## src/rtl/sync_fifo_pro.sv

```systemverilog
// rtl/sync_fifo_pro.sv - Single-clock FIFO with selectable registered or FWFT read and runtime thresholds.
// Optional per-word even parity is enabled by defining SYNC_FIFO_PARITY_EN.
module sync_fifo_pro #(
    parameter int DATA_WIDTH = 8,
    parameter int FIFO_DEPTH = 16,
    parameter int ADDR_WIDTH = 4,
    parameter int RDATA_MODE = 0
) (
    input  logic                  clk,
    input  logic                  rst_n,
    input  logic                  wr_en,
    input  logic [DATA_WIDTH-1:0] wr_data,
    input  logic                  rd_en,
    output logic [DATA_WIDTH-1:0] rd_data,
    output logic                  rd_valid,
    input  logic [ADDR_WIDTH:0]   afull_thresh,
    input  logic [ADDR_WIDTH:0]   aempty_thresh,
    output logic                  full,
    output logic                  empty,
    output logic                  almost_full,
    output logic                  almost_empty,
    output logic [ADDR_WIDTH:0]   data_count,
`ifdef SYNC_FIFO_PARITY_EN
    input  logic                  err_inject,
    output logic                  parity_err,
`endif
    output logic                  overflow,
    output logic                  underflow
);

`ifdef SYNC_FIFO_PARITY_EN
    localparam int MEM_WIDTH = DATA_WIDTH + 1;
`else
    localparam int MEM_WIDTH = DATA_WIDTH;
`endif
    localparam logic [ADDR_WIDTH:0] DEPTH_CNT = (ADDR_WIDTH + 1)'(FIFO_DEPTH);

    logic [MEM_WIDTH-1:0]  mem [FIFO_DEPTH];
    logic [ADDR_WIDTH-1:0] wr_ptr;
    logic [ADDR_WIDTH-1:0] rd_ptr;
    logic [ADDR_WIDTH:0]   count;
    logic                  rd_accept;
    logic                  wr_accept;
    logic [MEM_WIDTH-1:0]  wr_word;
    logic [MEM_WIDTH-1:0]  rd_word;
    logic [DATA_WIDTH-1:0] rd_word_data;

    // A full FIFO still takes a write when the same edge frees a slot.
    assign rd_accept = rd_en && !empty;
    assign wr_accept = wr_en && (!full || rd_accept);

`ifdef SYNC_FIFO_PARITY_EN
    assign wr_word = {(^wr_data) ^ err_inject, wr_data};
`else
    assign wr_word = wr_data;
`endif
    assign rd_word      = mem[rd_ptr];
    assign rd_word_data = rd_word[DATA_WIDTH-1:0];

    assign data_count   = count;
    assign full         = (count == DEPTH_CNT);
    assign empty        = (count == '0);
    assign almost_full  = (count >= afull_thresh);
    assign almost_empty = (count <= aempty_thresh);

    // Storage is deliberately not reset; clearing the pointers discards its contents.
    always_ff @(posedge clk) begin
        if (rst_n && wr_accept) begin
            mem[wr_ptr] <= wr_word;
        end
    end

    always_ff @(posedge clk) begin
        if (!rst_n) begin
            wr_ptr    <= '0;
            rd_ptr    <= '0;
            count     <= '0;
            overflow  <= 1'b0;
            underflow <= 1'b0;
        end else begin
            if (wr_accept) begin
                wr_ptr <= wr_ptr + ADDR_WIDTH'(1);
            end
            if (rd_accept) begin
                rd_ptr <= rd_ptr + ADDR_WIDTH'(1);
            end
            case ({wr_accept, rd_accept})
                2'b10:   count <= count + (ADDR_WIDTH + 1)'(1);
                2'b01:   count <= count - (ADDR_WIDTH + 1)'(1);
                default: count <= count;
            endcase
            overflow  <= wr_en && !wr_accept;
            underflow <= rd_en && !rd_accept;
        end
    end

`ifdef SYNC_FIFO_PARITY_EN
    always_ff @(posedge clk) begin
        if (!rst_n) begin
            parity_err <= 1'b0;
        end else begin
            parity_err <= rd_accept && (^rd_word);
        end
    end
`endif

    generate
        if (RDATA_MODE == 0) begin : g_registered
            logic [DATA_WIDTH-1:0] rd_data_q;
            logic                  rd_valid_q;

            always_ff @(posedge clk) begin
                if (!rst_n) begin
                    rd_data_q  <= '0;
                    rd_valid_q <= 1'b0;
                end else begin
                    rd_valid_q <= rd_accept;
                    if (rd_accept) begin
                        rd_data_q <= rd_word_data;
                    end
                end
            end

            assign rd_data  = rd_data_q;
            assign rd_valid = rd_valid_q;
        end else begin : g_fwft
            // Head word is always presented; a read simply advances the pointer.
            assign rd_data  = rd_word_data;
            assign rd_valid = !empty;
        end
    endgenerate

endmodule

```

## config.mk

```make
export PLATFORM = ihp-sg13g2
export DESIGN_NAME = sync_fifo_pro
export DESIGN_NICKNAME = d
export VERILOG_FILES = /design/src/rtl/sync_fifo_pro.sv
export SDC_FILE = /design/constraint.sdc
export NUM_CORES = 1
export LEC_CHECK = 0
export BUFFER_PORTS_ARGS = -buffer_cell sg13g2_buf_1
export CORE_MARGIN = 20
export CORE_UTILIZATION = 54
export CTS_CLUSTER_DIAMETER = 30
export DETAILED_ROUTE_END_ITERATION = 7
export PLACE_DENSITY = 0.81
export SETUP_SLACK_MARGIN = 0.2
export SLEW_MARGIN = 20
export SYNTH_ARGS = -nofsm -noshare
export SYNTH_HDL_FRONTEND = slang
export SYNTH_SLANG_ARGS = --single-unit
```

## constraint.sdc

```tcl
create_clock -name clk -period 1.3 [get_ports clk]
set_input_delay 0.065 -clock clk [delete_from_list [all_inputs] [get_ports clk]]
set_output_delay 0.065 -clock clk [all_outputs]
set_load 0.05 [all_outputs]
```

After elaboration in Yosys (flattened, before gate mapping)
Memories as Yosys holds them, arrays and structs flattened. A register that Yosys moved wholly into a read port is not among the register bits. Index checks and enable logic that the tools add are counted.

Flip-flop bits (word level): 16. Memory bits (writable): 128. Bits of input ports: 22. Memories kept: 1.

Add/subtract/negate cells: 4. $lt $le $gt $ge: 2. Equal/unequal tests: 3. Mux-type cells: 3. Reductions and logical operators: 13.

Memory list: mem (words 16, bits a word 8, rd ports 1, clocked after memory_dff 1, wr ports 1, line 38) `logic [MEM_WIDTH-1:0] mem [FIFO_DEPTH];`.

Operator list (number): $pmux 5 s2 (1); $add 4x1->4 const B (2); $add 5x1->5 const B (1); $eq 5x5->1 const B (1); $ge 5x5->1 (1); $le 5x5->1 (1); $logic_and 1x1->1 (5); $logic_not 1->1 (5); $logic_not 5->1 (1); $sub 5x1->5 const B (1); $eq 2x1->1 const B (1); $eq 2x2->1 const B (1); $mux 1 (2); $reduce_bool 2->1 (1); $logic_or 1x1->1 (1).

Depth between registers and ports, before layout
Gate-level depths: netlist of run 1.

Depth after elaboration: 8. Depth in mapped cells: 7. Depth with buffers taken out: 4.

Worst setup path after synthesis of run 1
No wires, ideal clock.

Kind: register to output. From: register count[1] (netlist: data_count[1]). To: output port almost_empty. Arrival: 1277 ps. Setup slack: -42 ps. Stages on the path, launching flop included: 6. Path buffers: 1. Path through: dfrbpq_1 buf_1 nor2b_1 a221oi_1 o21ai_1 nand4_1.

Cells in the longest elaborated chain, start to end: 1.

Ends and longest elaborated chain: start: declaration (line 41) `logic [ADDR_WIDTH:0] count;`; start signal: assignment (line 88) `2'b10: count <= count + (ADDR_WIDTH + 1)'(1);`; start signal: assignment (line 89) `2'b01: count <= count - (ADDR_WIDTH + 1)'(1);`; start signal: assignment (line 90) `default: count <= count;`; $le 5x5->1 (line 64) `assign almost_empty = (count <= aempty_thresh);`; end: declaration (line 21) `output logic almost_empty,`.

Every way passes these cells.

Worst setup path in the final report of run 1
Ends and elaborated chain as after synthesis.

==> run_results.csv, run 1 <==
group,metric,value,unit
sta,setup_slack,-0.09500,ns
logic_synthesis,synth_top_area_share,55.38,%
global_routing,grt_pass1_vias,5580,
clocking,clock_path_buffers,3,
sta,fin_crit_sh,107.3,%
logic_synthesis,yosysWarnings,1,
drt,firstDrtPassIters,5,
floorplanning,die_x,197.8,um
floorplanning,tapCellCount,0,
logic_synthesis,synth_cells,545,
drt,vias,5558,
worst_setup_path,reg2regPathDepth,6,
pwr,leakage,578.7,nW
clocking,cts.sinks,152,
drt,drtIter0Drc,380,
placed_design,port_buffers,41,
logic_synthesis,yosysUniqueCellTypes,32,
layout,mostFrequentLayoutCells,"tiehi (152), dfrbpq_1 (142), mux2_1 (133), buf_1 (88), buf_8 (77)",
pwr,power.total,13.75,mW
floorplanning,io_pins,42,
drt,wl_metal3,11.61,mm
sta,rsz0062_at_grt,"yes",
global_routing,grt_first_pass_wirelength,42.43,mm
layout,drive_gt1_share,21.90,%
worst_setup_path,cp-start-kind,"flip-flop",
min_path,min_from,"wr_data[7]",
floorplanning,dieArea,39120,um^2
worst_setup_path,crit_arrival,1.33,ns
worst_setup_path,endpoint_kind,"output pin",
sta,finalCriticalPeriod,1.395,ns
worst_setup_path,r2r-end,"mem[12][1]",
global_routing,grt-ovfl-total,0,
sta,worstMarginPinSlew,0.3020,ns
placed_design,placed_area,15010,um^2
drt,wl_metal4,1.976,mm
pwr,ir_drop,4.898,mV
run_status,violations,"fanout limit, setup timing",
worst_setup_path,path_max_fanout,5,
drt,wl_per_cell,34.35,um
logic_synthesis,synth_top_cell_by_area,"dfrbpq_1",
run_status,status,"finished with violations",
clocking,clk_latency,0.38,ns
floorplanning,core_area,24400,um^2
global_routing,grt_max_degree,17,
run,maxCapViolCount,0,
worst_setup_path,worstPathRequired,1.24,ns
logic_synthesis,synth_area_leaders,"dfrbpq_1 (55%), mux2_1 (18%), mux4_1 (11%)",
pwr,power_density,761.8,nW/um^2
drt,wl,29.65,mm
clocking,htreeDepth,5,
sta,relSlewSlack,87.95,%
drt,antenna_left,0,
drt,wl_metal2,16.02,mm
logic_synthesis,synth-main-ff-cell,"dfrbpq_1",
floorplanning,die_y,197.8,um
min_path,worstHoldEndpoint,"mem[12][7]",
layout,regArea,7464,um^2
layout,num-nets-final,879,
logic_synthesis,ys_seq_area_share,55.38,%
min_path,hp-class,"in -> reg",
logic_synthesis,syn_area_per_cell,24.67,um^2
sta,setup_viol,13,
global_routing,antenna_found_initial,0,
worst_setup_path,rrSetupSlack,-0.02,ns
clocking,root_buffer,"buf_8",
layout,nFillCells,848,
min_path,hold_path_depth,2,
sta,hold_viol,0,
worst_setup_path,critical_path_class,"reg -> out",
floorplanning,rows,41,
worst_setup_path,r2r_start,"data_count[0]",
layout,syn_to_final_growth,34.28,%
placed_design,place.gp.congestion,0.4852,
drt,drc,0,
layout,insertedDiodeCount,0,
clocking,cts-buffers-inserted,49,
clocking,clk_pin_slew,0.03,ns
sta,final_max_slew_viol_count,0,
placed_design,post-place-ws,-0.08004,ns
global_routing,grt_usage,9.693,%
placed_design,dp_hpwl,18.31,mm
layout,post-route-cell-area,18050,um^2
logic_synthesis,syn_area,13440,um^2
drt,viasPerCell,6.440,
logic_synthesis,synth_seq_cells,152,
layout,multi_input_area,5568,um^2
clocking,cts_tree,"built",
sta,skew,0.02082,ns
drt,top_layer,"Metal5",
layout,final_common_cell,"tiehi",
sta,max_freq,716.8,MHz
floorplanning,initial_core_util,55.10,%
layout,final_util,73.99,%
sta,drv_fanout,1,
## metrics by stage
step                std cells  TNS (ns)  hold slack (ns)
detailed placement        752   -0.6101           0.2806
CTS                       845  -0.02483          0.01698
global placement          752         0           0.2638
global route              863    -1.458         0.002699
finish                    863   -0.2388          0.02644
floorplan                 696         0           0.2455
## how the worst max path moves through the flow
stage                   from            to  slack [ns]  depth (start not counted)
2_1_floorplan  data_count[0]    mem[12][0]        0.06                          7
3_3_place_gp       wr_ptr[0]     mem[1][6]        0.04                          5
3_5_place_dp           wr_en     mem[9][5]       -0.08                          6
4_1_cts        data_count[1]  almost_empty       -0.02                          6
5_1_grt        data_count[1]  almost_empty       -0.15                          6
6_report       data_count[1]  almost_empty       -0.09                          6
## synth_stat cells, types with 5 or more instances
master / n
buf_4: 15
nor4_1: 5
o21ai_1: 13
nand2b_1: 12
dfrbpq_1: 152
nor2b_1: 12
nor2_1: 21
nand2_1: 25
mux4_1: 40
buf_1: 28
buf_2: 14
and2_1: 7
mux2_1: 133
inv_1: 9
a21oi_1: 14
nand3_1: 10
## repair_timing
item                       in CTS  in global routing
pin swaps                      39                 19
setup buffers                  29                 18
setup endpoints to repair     145                153
hold buffers                    7                  0
resized for setup             128                 29
hold endpoints to repair       19                  0
## routing by layer
| layer | vias to the layer above | track usage, % |
|---|---|---|
| Metal1 | 2609 | - |
| Metal2 | 2657 | 25.75 |
| Metal3 | 282 | 14.12 |
| Metal4 | 10 | 0.2968 |
| Metal5 | - | 0 |
## layout make-up
type | count | share of cell area (%)
repair buffers | 170 | 12.83
multi-input cells | 323 | 30.84
clock inverters | 8 | 0.2412
tie cells | 152 | 6.111
clock buffers | 49 | 8.332
flip-flops and latches | 152 | 41.35
inverters | 9 | 0.2915
## critical path, stage by stage (launching register included)
cell and delay [ns]:
dfrbpq_2 0.19, buf_8 0.08, nand2b_1 0.11, a221oi_1 0.24
o21ai_1 0.14, nand4_1 0.07, buf_4 0.13
## sequential cells by signal, indices dropped and copies added (netlist names)
name,cells
data_count,5
mem,128
overflow,1
rd_data,8
rd_ptr,4
rd_valid,1
underflow,1
wr_ptr,4
## report_power, final
group / switching (mW) / internal (mW)
registers: 0.148 / 6.84
clock network: 1.66 / 3.67
logic: 0.669 / 0.774
## cells by family after synthesis
logic type,count (synthesis),share of synthesized area (%)
XOR/XNOR,2,0.2159
AO/OA/AOI/OAI,33,2.415
other,1,0.05398
AND/OR/NAND/NOR,115,7.679
multiplexers,173,29.28
buffers and inverters,69,4.966
flip-flops,152,55.38
Note: power is estimated with default switching activity, not from simulation.
==> run 2: changes to the inputs <==
--- a/config.mk
+++ b/config.mk
@@ -6,7 +6,6 @@
 export NUM_CORES = 1
 export LEC_CHECK = 0
 export BUFFER_PORTS_ARGS = -buffer_cell sg13g2_buf_1
-export CORE_MARGIN = 20
 export CORE_UTILIZATION = 54
 export CTS_CLUSTER_DIAMETER = 30
 export DETAILED_ROUTE_END_ITERATION = 7
==> run 2 against run 1 <==
Net effect: the flow still finishes with violations (fanout limit, setup timing); sequential power barely moved; routed wire length down 7.2%; setup slack better by 0.089 ns; worst hold slack better by 0.048 ns; critical path depth stayed put; clock power about the same; global-route usage is 0.29 points higher; clock skew decreased by 0.0056 ns; first-iteration DRC count shrank 24%; largest power group unchanged; highest routed layer unchanged.
==> run_results.csv, run 2 (same netlist as run 1, synthesis figures left out) <==
group,metric,value,unit
pwr,ir_drop,6.102,mV
global_routing,grt-ovfl-total,0,
pwr,power_density,775.7,nW/um^2
layout,regMostFlops,"mem",
run_status,status,"finished with violations",
layout,largest_reg_flops,128,
drt,firstDrtPassIters,5,
sta,worstMarginPinSlew,0.2453,ns
pwr,clkPwrFrac,38.8,%
worst_setup_path,path_max_fanout,7,
layout,drive_gt1_share,18.72,%
worst_setup_path,crit_slowest_cell,"a221oi_1",
layout,mostFrequentLayoutCells,"tiehi (152), dfrbpq_1 (144), mux2_1 (133), buf_1 (94), buf_8 (68)",
run_status,violations,"fanout limit, setup timing",
floorplanning,dieArea,37170,um^2
layout,post-route-cell-area,17700,um^2
drt,drc,0,
layout,syn_to_final_growth,31.62,%
global_routing,grt_usage,9.986,%
global_routing,use_metal3,14.23,%
clocking,cts_tree,"built",
clocking,htreeDepth,5,
floorplanning,die_x,192.8,um
pwr,combPwrFrac,10.3,%
floorplanning,core_area,24400,um^2
floorplanning,tapCellCount,0,
layout,final_common_cell,"tiehi",
sta,final_max_slew_viol_count,0,
global_routing,grt_pass1_vias,5432,
floorplanning,initial_core_util,55.10,%
clocking,clock_path_buffers,3,
sta,timing.hold.ws,0.07462,ns
placed_design,placed_area,15010,um^2
global_routing,globalRoutemetal4Util,0.07193,%
drt,antenna_left,0,
sta,relSlewSlack,90.22,%
worst_setup_path,crit_chain,"buf_8, inv_1, a221oi_1, o21ai_1, nand4_1, buf_4",
clocking,clk_latency,0.38,ns
sta,drv_fanout,1,
placed_design,dp_hpwl,17.26,mm
sta,hold_viol,0,
clocking,root_buffer,"buf_8",
worst_setup_path,worstPathRequired,1.24,ns
global_routing,grt_max_degree,17,
sta,fin_crit_sh,100.5,%
drt,wl_per_cell,32.00,um
placed_design,port_buffers,41,
pwr,leakage,584.4,nW
drt,vias,5253,
clocking,cts.sinks,152,
global_routing,antenna_found_initial,0,
global_routing,grt_use_metal2,26.98,%
pwr,power.share.switching,17.70,%
pwr,p_sw,2.429,mW
pwr,power_frac_seq,50.9,%
sta,max_freq,765.6,MHz
drt,drtIter0Drc,288,
pwr,internal_power,11.30,mW
layout,num-nets-final,874,
worst_setup_path,cp-start-kind,"flip-flop",
clocking,cts-buffers-inserted,49,
sta,skew,0.01524,ns
layout,insertedDiodeCount,0,
drt,wl,27.52,mm
placed_design,place.gp.congestion,0.4489,
clocking,clk_pin_slew,0.03,ns
worst_setup_path,endpoint_kind,"output pin",
worst_setup_path,path_buf_inv,3,
min_path,hp-class,"in -> reg",
run,maxCapViolCount,0,
sta,setup_slack,-0.006098,ns
floorplanning,rows,41,
worst_setup_path,critical_path_class,"reg -> out",
layout,final_util,72.52,%
sta,setup_viol,2,
sta,finalCriticalPeriod,1.306,ns
global_routing,grt_first_pass_wirelength,41.02,mm
floorplanning,die_y,192.8,um
global_routing,busiest_layer,"Metal2",
floorplanning,io_pins,42,
sta,rsz0062_at_grt,"yes",
drt,viasPerCell,6.108,
worst_setup_path,crit_arrival,1.24,ns
worst_setup_path,max_stage_delay,0.23,ns
pwr,power.total,13.73,mW
worst_setup_path,crit_family,"compound AO/OA/AOI/OAI gates",
run 2: cell types whose count changed in the layout (fill, tap and decap cells not counted), moves of 3 or more:
cell | previous run | this run
buf_1 | 88 | 94
buf_16 | 22 | 18
buf_4 | 5 | 8
buf_8 | 77 | 68
nand2_1 | 9 | 16
nand2_2 | 17 | 10
run 2: power groups by stage:
stage / Clock, mW / Combinational (mW) / Sequential [mW]
2_1_floorplan: 0 / 0.840 / 7.04
3_3_place_gp: 0 / 1.07 / 7.01
3_5_place_dp: 0 / 1.10 / 7.02
4_1_cts: 5.32 / 1.32 / 6.98
5_1_grt: 5.56 / 1.50 / 7.01
6_report: 5.33 / 1.41 / 6.98
run 2: final timing paths:
path                            cells after the start          start  slack, ns     endpoint
worst min register to register                      2     rd_data[4]       0.31   rd_data[4]
worst max register to register                      8  data_count[1]          0    mem[5][1]
worst min-delay path                                4          rd_en       0.07    underflow
worst max-delay path                                6  data_count[2]     -0.006  almost_full
run 2: tightest hold or removal path: cells and delay by family:
kind,cells,cell delay [ns]
buf+inv,3,0.29
simple gates,1,0.06
run 2: metal layers:
layer | wire, um | share of wire (%)
Metal2 | 15420 | 56
Metal3 | 10930 | 40
Metal4 | 1114 | 4.0
Metal5 | 58 | 0.21
run 2: stage by stage:
step                      worst slack, ns  setup TNS (ns)  std cells
after CTS                        -0.01383        -0.01887        838
after global routing              -0.1016          -4.348        860
after detailed placement         -0.04511         -0.2099        749
after floorplan                   0.05593               0        696
final                           -0.006098       -0.009277        860
after global placement           -0.01980        -0.08205        749
run 2: area by class of cell:
type / count / area (um^2)
tie cells: 152 / 1103
flip-flops and latches: 152 / 7461
fillers: 910 / 6704
clock buffers: 51 / 1519
repair buffers: 165 / 2012
clock inverters: 8 / 43.55
inverters: 9 / 48.99
multi-input cells: 323 / 5509
run 2: timing repair:
action / 4_1_cts / 5_1_grt
hold endpoints to repair: 25 / 0
pin swaps: 32 / 15
setup buffers: 22 / 22
gates resized for setup: 95 / 18
hold buffers: 8 / 0
setup endpoints to repair: 149 / 152
==> run 3: changes to the inputs <==
--- a/config.mk
+++ b/config.mk
@@ -10,6 +10,7 @@
 export CTS_CLUSTER_DIAMETER = 30
 export DETAILED_ROUTE_END_ITERATION = 7
 export PLACE_DENSITY = 0.81
+export RECOVER_POWER = 25
 export SETUP_SLACK_MARGIN = 0.2
 export SLEW_MARGIN = 20
 export SYNTH_ARGS = -nofsm -noshare
==> constraint.sdc (replaced) <==
create_clock -name clk -period 1.6 [get_ports clk]
set_input_delay 0.08 -clock clk [delete_from_list [all_inputs] [get_ports clk]]
set_output_delay 0.08 -clock clk [all_outputs]
set_load 0.05 [all_outputs]
==> run 3 against run 2 <==
Net effect: the flow finishes with violations (fanout limit); die area unchanged; setup slack better by 0.14 ns; flip-flop and latch count unchanged; total power down 21%; clock skew down 0.0072 ns; critical path depth up 1; register-to-register slack better by 0.17 ns; routed wire length down 11%; clock-buffer cell count down 2; via count down 6.2%; largest power group unchanged.
==> run_results.csv, run 3 (same netlist as run 1, synthesis figures left out) <==
group,metric,value,unit
run_status,status,"finished with violations",
run_status,violations,"fanout limit",
sta,hold_viol,0,
worst_setup_path,critical_path_class,"reg -> out",
layout,largest_reg_flops,128,
drt,antenna_left,0,
drt,wl,24.47,mm
clocking,cts.sinks,152,
clocking,cts-buffers-inserted,49,
drt,drtIter0Drc,323,
floorplanning,tapCellCount,0,
sta,rsz0062_at_grt,"yes",
placed_design,dp_hpwl,17.01,mm
clocking,clk_latency,0.37,ns
worst_setup_path,max_stage_delay,0.20,ns
global_routing,grt_max_degree,17,
run,maxCapViolCount,0,
layout,drive_gt1_share,10.81,%
sta,final_max_slew_viol_count,0,
worst_setup_path,cpMostUsedCell,"buf_4",
sta,skew,0.008020,ns
global_routing,grt-ovfl-total,0,
clocking,root_buffer,"buf_8",
sta,worstMarginPinSlew,0.3690,ns
layout,syn_to_final_growth,23.94,%
global_routing,grt_usage,8.931,%
drt,wl_per_cell,30.06,um
floorplanning,core_area,24400,um^2
drt,viasPerCell,6.052,
pwr,ir_drop,7.532,mV
sta,relSlewSlack,85.28,%
global_routing,grt_pass1_vias,5205,
layout,num-nets-final,830,
layout,regMostFlops,"mem",
clocking,clock_path_buffers,3,
clocking,clk_pin_slew,0.03,ns
drt,vias,4926,
global_routing,grt_first_pass_wirelength,37.36,mm
layout,mostFrequentLayoutCells,"tiehi (152), dfrbpq_1 (150), mux2_1 (133), buf_1 (84), mux4_1 (40)",
sta,setup_viol,0,
layout,nFillCells,1009,
sta,timing.hold.ws,0.1042,ns
sta,fin_crit_sh,91.58,%
floorplanning,die_x,192.8,um
worst_setup_path,crit_arrival,1.39,ns
worst_setup_path,worstPathRequired,1.52,ns
worst_setup_path,endpoint_kind,"output pin",
floorplanning,initial_core_util,55.10,%
sta,totalNegativeSetupSlack,0,ns
drt,firstDrtPassIters,5,
placed_design,port_buffers,41,
placed_design,place.gp.congestion,0.4665,
sta,drv_fanout,1,
pwr,leakage,616.6,nW
layout,final_common_cell,"tiehi",
worst_setup_path,path_max_fanout,7,
min_path,hp-class,"in -> reg",
floorplanning,dieArea,37170,um^2
sta,max_freq,682.4,MHz
pwr,power_density,652.2,nW/um^2
floorplanning,io_pins,42,
floorplanning,rows,41,
global_routing,antenna_found_initial,0,
floorplanning,die_y,192.8,um
worst_setup_path,crit_chain,"buf_4, buf_4, nand2b_1, nor2b_1, o21ai_1, nand4_1, buf_2",
drt,drc,0,
layout,insertedDiodeCount,0,
worst_setup_path,crit_slowest_cell,"dfrbpq_1",
clocking,cts_tree,"built",
worst_setup_path,cp-start-kind,"flip-flop",
sta,finalCriticalPeriod,1.465,ns
clocking,htreeDepth,5,
-- run 3: cell count changes in the layout (fill, tap and decap cells not counted), moves of 8 or more --
cell,before,now
buf_8,68,39
a21oi_1,7,15
buf_1,94,84
a21oi_2,8,0
nand2_2,10,1
nand2_1,16,25
buf_2,20,11
-- run 3: through the flow --
stage               total power, mW  utilization, %  area [um^2]  cells  worst slack [ns]
floorplan                     6.391               -        14540    696            0.2431
global placement              6.543           60.38        14730    738           0.08358
detailed placement            6.586           60.38        14730    738           0.02058
CTS                           10.86           67.75        16530    807           0.06064
global route                  11.17           68.29        16660    814           0.02277
finish                        10.87           68.29        16660    814            0.1347
-- run 3: layout make-up --
| cell class | count | area (um^2) | area share [%] |
|---|---|---|---|
| Sequential cell | 152 | 7450 | 44.71 |
| Multi-Input combinational cell | 323 | 5356 | 32.14 |
| Clock buffer | 49 | 1504 | 9.027 |
| Timing Repair Buffer | 121 | 1158 | 6.947 |
| Tie cell | 152 | 1103 | 6.620 |
| Inverter | 9 | 48.99 | 0.2940 |
| Clock inverter | 8 | 43.55 | 0.2613 |
-- run 3: where the power goes --
part	total (mW)	internal, mW	switching (mW)
sequential	5.68	5.55	0.128
clock	4.27	2.98	1.29
combinational	0.921	0.484	0.437
total	10.9	9.01	1.86
-- run 3: worst max-delay path: cells and delay by family, from the launching register on --
family	cells	cell delay (ns)
AND/OR/NAND/NOR	3	0.35
AO/OA/AOI/OAI	1	0.05
flip-flops	1	0.20
buffers and inverters	3	0.42
-- run 3: what timing repair did --
action / in CTS / in global routing
hold endpoints to repair: 13 / 0
endpoints found under the setup margin: 82 / 87
resized for setup: 17 / 29
pin swaps: 5 / 8
hold buffers: 9 / 0
setup buffers: 3 / 7
-- run 3: per-layer routing --
metal / track usage [%] / vias up / wire length, um
Metal2: 22.55 / 2273 / 13110
Metal4: 0.05994 / 0 / 829
Metal1: - / 2512 / -
Metal5: 0 / - / 0
Metal3: 13.98 / 141 / 10530
-- run 3: final timing paths --
kind,startpoint,endpoint,slack (ns),cells past startpoint
setup / recovery,data_count[4],almost_empty,0.13,7
hold / removal,wr_data[5],mem[2][5],0.10,3
setup reg to reg,data_count[2],mem[2][7],0.17,6
hold reg to reg,rd_data[1],rd_data[1],0.30,2
